**src/rtl/imem_loader.sv**
```systemverilog
`timescale 1ns/1ps
// imem_loader: receives a little-endian byte stream (word count N, then N
// words), assembles 32-bit instruction words and writes them into the
// instruction memory by word index. busy holds the core in reset meanwhile.
module imem_loader #(
  parameter int unsigned NUM_INSTR = 1024,
  parameter int unsigned ADDR_W    = 10
) (
  input  logic              clk,
  input  logic              rst,
  input  logic              start,
  input  logic              rx_valid,
  input  logic [7:0]        rx_data,
  output logic              rx_ready,
  output logic              mem_we,
  output logic [ADDR_W-1:0] mem_waddr,
  output logic [31:0]       mem_wdata,
  output logic              busy,
  output logic              done,
  output logic              error,
  output logic [ADDR_W:0]   words_loaded
);

  localparam int unsigned CNT_W = ADDR_W + 1;

  typedef enum logic [2:0] {
    S_IDLE,
    S_LEN,
    S_DATA,
    S_WRITE,
    S_DONE,
    S_ERROR
  } state_t;

  state_t            state, state_next;
  logic [1:0]        byte_cnt, byte_cnt_next;
  logic [31:0]       len_q, len_next;
  logic [31:0]       shift_q, shift_next;
  logic [31:0]       len_asm, word_asm;
  logic [CNT_W-1:0]  words_inc;
  logic              take;

  logic              rx_ready_next, mem_we_next, busy_next, done_next, error_next;
  logic [ADDR_W-1:0] waddr_next;
  logic [31:0]       wdata_next;
  logic [CNT_W-1:0]  words_next;

  // Place byte b into byte lane k of word w (lane k covers bits 8k+7:8k).
  function automatic logic [31:0] put_byte(input logic [31:0] w,
                                           input logic [1:0]  k,
                                           input logic [7:0]  b);
    logic [31:0] r;
    r = w;
    case (k)
      2'd0:    r[7:0]   = b;
      2'd1:    r[15:8]  = b;
      2'd2:    r[23:16] = b;
      default: r[31:24] = b;
    endcase
    return r;
  endfunction

  assign take = rx_valid && rx_ready;

  // Next-state, datapath and registered-output decode.
  always_comb begin
    state_next    = state;
    byte_cnt_next = byte_cnt;
    len_next      = len_q;
    shift_next    = shift_q;
    waddr_next    = mem_waddr;
    wdata_next    = mem_wdata;
    words_next    = words_loaded;
    len_asm       = put_byte(len_q, byte_cnt, rx_data);
    word_asm      = put_byte(shift_q, byte_cnt, rx_data);
    words_inc     = words_loaded + CNT_W'(1);

    case (state)
      S_IDLE, S_DONE, S_ERROR: begin
        if (start) begin
          state_next    = S_LEN;
          byte_cnt_next = 2'd0;
          len_next      = 32'd0;
          shift_next    = 32'd0;
          waddr_next    = '0;
          words_next    = '0;
        end
      end
      S_LEN: begin
        if (take) begin
          len_next      = len_asm;
          byte_cnt_next = byte_cnt + 2'd1;
          if (byte_cnt == 2'd3) begin
            if (len_asm > 32'(NUM_INSTR)) begin
              state_next = S_ERROR;
            end else if (len_asm == 32'd0) begin
              state_next = S_DONE;
            end else begin
              state_next = S_DATA;
            end
          end
        end
      end
      S_DATA: begin
        if (take) begin
          shift_next    = word_asm;
          byte_cnt_next = byte_cnt + 2'd1;
          if (byte_cnt == 2'd3) begin
            wdata_next = word_asm;
            state_next = S_WRITE;
          end
        end
      end
      S_WRITE: begin
        // The address is held after the final word so it never wraps.
        words_next = words_inc;
        if (32'(words_inc) == len_q) begin
          state_next = S_DONE;
        end else begin
          waddr_next = mem_waddr + ADDR_W'(1);
          state_next = S_DATA;
        end
      end
      default: state_next = S_IDLE;
    endcase

    rx_ready_next = (state_next == S_LEN) || (state_next == S_DATA);
    busy_next     = rx_ready_next || (state_next == S_WRITE);
    mem_we_next   = (state_next == S_WRITE);
    done_next     = (state_next == S_DONE);
    error_next    = (state_next == S_ERROR);
  end

  // State and output registers with synchronous reset.
  always_ff @(posedge clk) begin
    if (rst) begin
      state        <= S_IDLE;
      byte_cnt     <= 2'd0;
      len_q        <= 32'd0;
      shift_q      <= 32'd0;
      rx_ready     <= 1'b0;
      mem_we       <= 1'b0;
      mem_waddr    <= '0;
      mem_wdata    <= 32'd0;
      busy         <= 1'b0;
      done         <= 1'b0;
      error        <= 1'b0;
      words_loaded <= '0;
    end else begin
      state        <= state_next;
      byte_cnt     <= byte_cnt_next;
      len_q        <= len_next;
      shift_q      <= shift_next;
      rx_ready     <= rx_ready_next;
      mem_we       <= mem_we_next;
      mem_waddr    <= waddr_next;
      mem_wdata    <= wdata_next;
      busy         <= busy_next;
      done         <= done_next;
      error        <= error_next;
      words_loaded <= words_next;
    end
  end

endmodule

```
**config.mk**
```make
export PLATFORM = ihp-sg13g2
export DESIGN_NAME = imem_loader
export DESIGN_NICKNAME = d
export VERILOG_FILES = /design/src/rtl/imem_loader.sv
export SDC_FILE = /design/constraint.sdc
export NUM_CORES = 1
export LEC_CHECK = 0
export ABC_AREA = 1
export BUFFER_PORTS_ARGS = -buffer_cell sg13g2_buf_2
export CAP_MARGIN = 20
export CORE_UTILIZATION = 34
export DETAILED_ROUTE_END_ITERATION = 16
export PLACE_DENSITY = 0.55
export SYNTH_ARGS = -nofsm -noshare
export SYNTH_HDL_FRONTEND = slang
export SYNTH_SLANG_ARGS = --single-unit
```
**constraint.sdc**
```tcl
create_clock -name clk -period 2.93 [get_ports clk]
set_input_delay 0.4395 -clock clk [delete_from_list [all_inputs] [get_ports clk]]
set_output_delay 0.4395 -clock clk [all_outputs]
set_load 0.005 [all_outputs]
```
==> summary.log <==
INFO  pwr            power_switching=0.959mW
INFO  pwr            vdd_ir_drop_max=0.00438V
INFO  synthesis      synth.yosys.warnings=1
INFO  final_layout   antenna-diode-count=0
INFO  route          detail_route.drc_violations=0
INFO  timing         grt_setup_unrepaired=false
INFO  clock_network  cts_setup_buffers=0
INFO  setup_path     worstPathMaxFanout=8
INFO  synthesis      netlist_instances=877
INFO  timing         fin_worst_skew=0.00922ns
INFO  timing         worst_slew_margin_rel=85.0%
INFO  floorplanning  die_h=226µm
INFO  setup_path     end_kind=register
INFO  timing         fanout_violations=1
INFO  status         run_status=finished with violations
INFO  route          drt_first_iter_violations=297
INFO  grt            global_route.overflow_total=0
INFO  timing         fin_worst_hold_slack=0.267ns
INFO  clock_network  cts_hold_buffers=0
INFO  floorplanning  initial_utilization=34.5%
INFO  timing         finalMaxSlewViolations=0
INFO  floorplanning  io-pin-count=70
INFO  setup_path     critPathArrivalTime=2.65ns
INFO  route          detail_route.vias_per_cell=5.46
INFO  setup_path     timing.critical_path.slowest_stage_cell=sg13g2_nand4_1
INFO  synthesis      synth_area=0.0124mm²
INFO  floorplanning  nWellTaps=0
INFO  pwr            pwr-share-seq=48.5%
INFO  placed_design  count_of_placed_standard_cells_including_taps=1,085
INFO  status         violations_in_the_final_reports=fanout limit
INFO  grt            maximum_number_of_pins_on_one_net_before_global_route_repair=17
INFO  clock_network  cts.sinks=127
INFO  final_layout   layout-area-overhead-vs-synth=24.8%
INFO  timing         transition_time_at_the_pin_with_the_least_slew_margin=0.375ns
INFO  setup_path     crit_path_cell_trace=nand3_1 > nor3_2 > nand4_1 > nor2_2 > xnor2_1 > xor2_1 > nand4_1 > nand2_2 > buf_1 > inv_2 > nor2_1 > nor3_2
INFO  pwr            power.share.combinational=7.9%
INFO  grt            groute.usage.overall=6.86%
INFO  route          wire_length_on_metal2=14,100µm
INFO  clock_network  clock-root-buffer=sg13g2_buf_8
INFO  timing         finalHoldViolations=0
INFO  setup_path     timing.rr.start=words_loaded[0]$_SDFFE_PP0P_
INFO  setup_path     critical-path-top-delay-family=simple AND/OR/NAND/NOR gates
INFO  pwr            power.share.clock=43.6%
INFO  final_layout   stdcell_count=1,135
INFO  setup_path     critPathMaxStageDelay=0.29ns
INFO  setup_path     critPathLaunch=words_loaded[0]$_SDFFE_PP0P_
INFO  floorplanning  core_area=0.0360mm²
INFO  pwr            power.leakage=1340nW
INFO  final_layout   fill_cell_count=2,315
INFO  pwr            p_total=5.18mW
INFO  flow_run       timing.max_cap.violations=0
INFO  timing         min_period_over_period=82.2%
INFO  grt            grt_first_pass_wirelength=41,100µm
INFO  route          wl_metal4=269µm
INFO  route          detailedRoute.firstPassIterationCount=4
INFO  pwr            p_sw_share=18.5%
INFO  timing         tns=0ns
INFO  synthesis      avgSynthCellArea=14.2µm²
INFO  placed_design  buffer_ports.inserted=69
INFO  hold_path      hold_path.class=input pin to register
INFO  setup_path     crit_required=3.17ns
INFO  setup_path     worstSetupPathType=register to register
INFO  timing         count_of_endpoints_failing_setup_in_the_final_report=0
INFO  final_layout   finish.net_count=1,148
INFO  clock_network  htree_levels=5
INFO  clock_network  cts.repair.resized=0
INFO  synthesis      synth.ff_latch_count=127
INFO  clock_network  worst_setup_hold_path_clk_slew=0.02ns
INFO  floorplanning  rows=50
INFO  synthesis      netlist.top_cell.by_area=sg13g2_dfrbpq_1
INFO  setup_path     critPathLaunchType=register
INFO  timing         setup_ws_final=0.520ns
INFO  clock_network  ctsLongestPathBuffers=3
INFO  floorplanning  dieArea=0.0512mm²
INFO  clock_network  tritoncts=built
INFO  synthesis      synthDominantCellAreaShare=50.0%
INFO  synthesis      synth.distinct_cells=30
INFO  floorplanning  floorplan.die.width=226µm
INFO  pwr            cell_internal_pwr=4.22mW
INFO  timing         clock_period_minus_final_worst_setup_slack=2.41ns
INFO  route          drt-total-wl=25,600µm
INFO  setup_path     worst-path-buf-inv=2
INFO  placed_design  dp_hpwl=20,500µm
INFO  placed_design  dp_slack=0.519ns
INFO  route          route.metal3.wl=11,300µm
INFO  hold_path      worst_hold_startpoint=rst
INFO  synthesis      synth.top_cells.by_area=sg13g2_dfrbpq_1, sg13g2_a21oi_1, sg13g2_nor2_1
INFO  final_layout   post_route_cells_drive_above_1_share=12.5%
INFO  timing         maxClockFrequency=0.415GHz
INFO  clock_network  cts_buffers=49
INFO  route          post_drt_wl_per_cell=22.6µm
INFO  synthesis      ys.flop_type=sg13g2_dfrbpq_1
INFO  grt            vias_in_the_first_global_route=6,496
INFO  clock_network  clkLatencyLatePin=0.37ns
INFO  pwr            power_density=333mW/mm²
INFO  route          ant_nets=0
INFO  synthesis      synth.yosys.seq_area_share=50.0%
INFO  route          vias=6,200
INFO  placed_design  weighted_congestion_at_the_end_of_routability_driven_global_placement=0.465
INFO  grt            antenna_found_initial=0
kinds of logic (layout without fill, tap and decap cells):
group	count (synthesis)	after routing	share of synthesized area, %
AND/OR/NAND/NOR	351	351	23.7
AO/OA/AOI/OAI	218	218	16.1
buffers and inverters	167	299	8.61
flip-flops	127	127	50.0
XOR/XNOR	13	13	1.52
other	1	127	0.0584
power by group through the flow:
stage	Sequential [mW]	Clock (mW)	Combinational [mW]
after floorplan	2.51	0	0.295
after global placement	2.53	0	0.401
after detailed placement	2.53	0	0.404
after CTS	2.51	2.29	0.406
after global routing	2.52	2.39	0.466
final	2.51	2.26	0.407
sequential cells by signal (all words and copies together), names as in the netlist:
register	count
byte_cnt	2
busy	1
rx_ready	1
len_q	32
mem_wdata	32
error	1
mem_waddr	10
mem_we	1
state	3
words_loaded	11
shift_q	32
done	1
cell type report:
cell class	count	area, µm²	share of cell area, %
Tie cell	127	922	5.94
Sequential cell	127	6220	40.1
Inverter	112	611	3.94
Clock inverter	1	5.44	0.0351
Multi-Input combinational cell	582	5140	33.1
Clock buffer	49	1500	9.69
Timing Repair Buffer	137	1120	7.21
metrics by stage:
step,utilization (%),instance area (µm²)
after global routing,43.1,15500
after floorplan,-,13400
after global placement,38.9,14000
after CTS,43.1,15500
final,43.1,15500
after detailed placement,38.9,14000
synth_stat cells, types with 2 or more instances:
cell and number:
sg13g2_xnor2_1 7, sg13g2_nand2_2 3, sg13g2_nor3_2 8, sg13g2_a21oi_2 2, sg13g2_xor2_1 6, sg13g2_nand2b_1 13
sg13g2_buf_1 50, sg13g2_and2_1 10, sg13g2_nand2_1 63, sg13g2_nor2b_1 5, sg13g2_a21oi_1 130, sg13g2_nor2_2 9
sg13g2_dfrbpq_1 127, sg13g2_nand3b_1 2, sg13g2_a21o_1 2, sg13g2_inv_1 111, sg13g2_buf_2 3, sg13g2_o21ai_1 82
sg13g2_a22oi_1 2, sg13g2_nand3_1 59, sg13g2_nor3_1 47, sg13g2_nor2_1 123, sg13g2_nand4_1 6
path summary, 6_finish.rpt:
path	endpoint	depth (start not counted)	slack, ns
hold reg to reg	mem_wdata[10]$_SDFFE_PP0P_	2	0.29
hold / removal	shift_q[30]$_SDFFE_PP0P_	2	0.27
setup / recovery	mem_waddr[8]$_SDFFE_PP0P_	12	0.52
setup reg to reg	mem_waddr[8]$_SDFFE_PP0P_	12	0.52
worst reg2reg max path, stage by stage (launching register included):
cell and delay [ns]:
sg13g2_dfrbpq_1 0.25, sg13g2_nand3_1 0.20, sg13g2_nor3_2 0.23, sg13g2_nand4_1 0.29, sg13g2_nor2_2 0.14, sg13g2_xnor2_1 0.14, sg13g2_xor2_1 0.15, sg13g2_nand4_1 0.25
sg13g2_nand2_2 0.17, sg13g2_buf_1 0.20, sg13g2_inv_2 0.11, sg13g2_nor2_1 0.10, sg13g2_nor3_2 0.05
layer usage:
layer / part of all wire (%) / vias to the layer above / global-route usage, %
Metal5: 0 / - / 0
Metal4: 1.0 / 0 / 0
Metal2: 55 / 2779 / 17.2
Metal1: - / 3370 / -
Metal3: 44 / 51 / 10.9
cells in the final DEF (no fill, tap or decap), drive strengths merged:
master and n:
buf 186, a21oi 132, nor2 132, dfrbpq 127, tiehi 127, inv 113, o21ai 82, nand2 66
nand3 59, nor3 55, nand2b 13, and2 10, xnor2 7, nand4 6, xor2 6, nor2b 6
nand3b 2, a21o 2, a22oi 2, or2 1, nor4 1
Power figures use the tool's default switching activity.
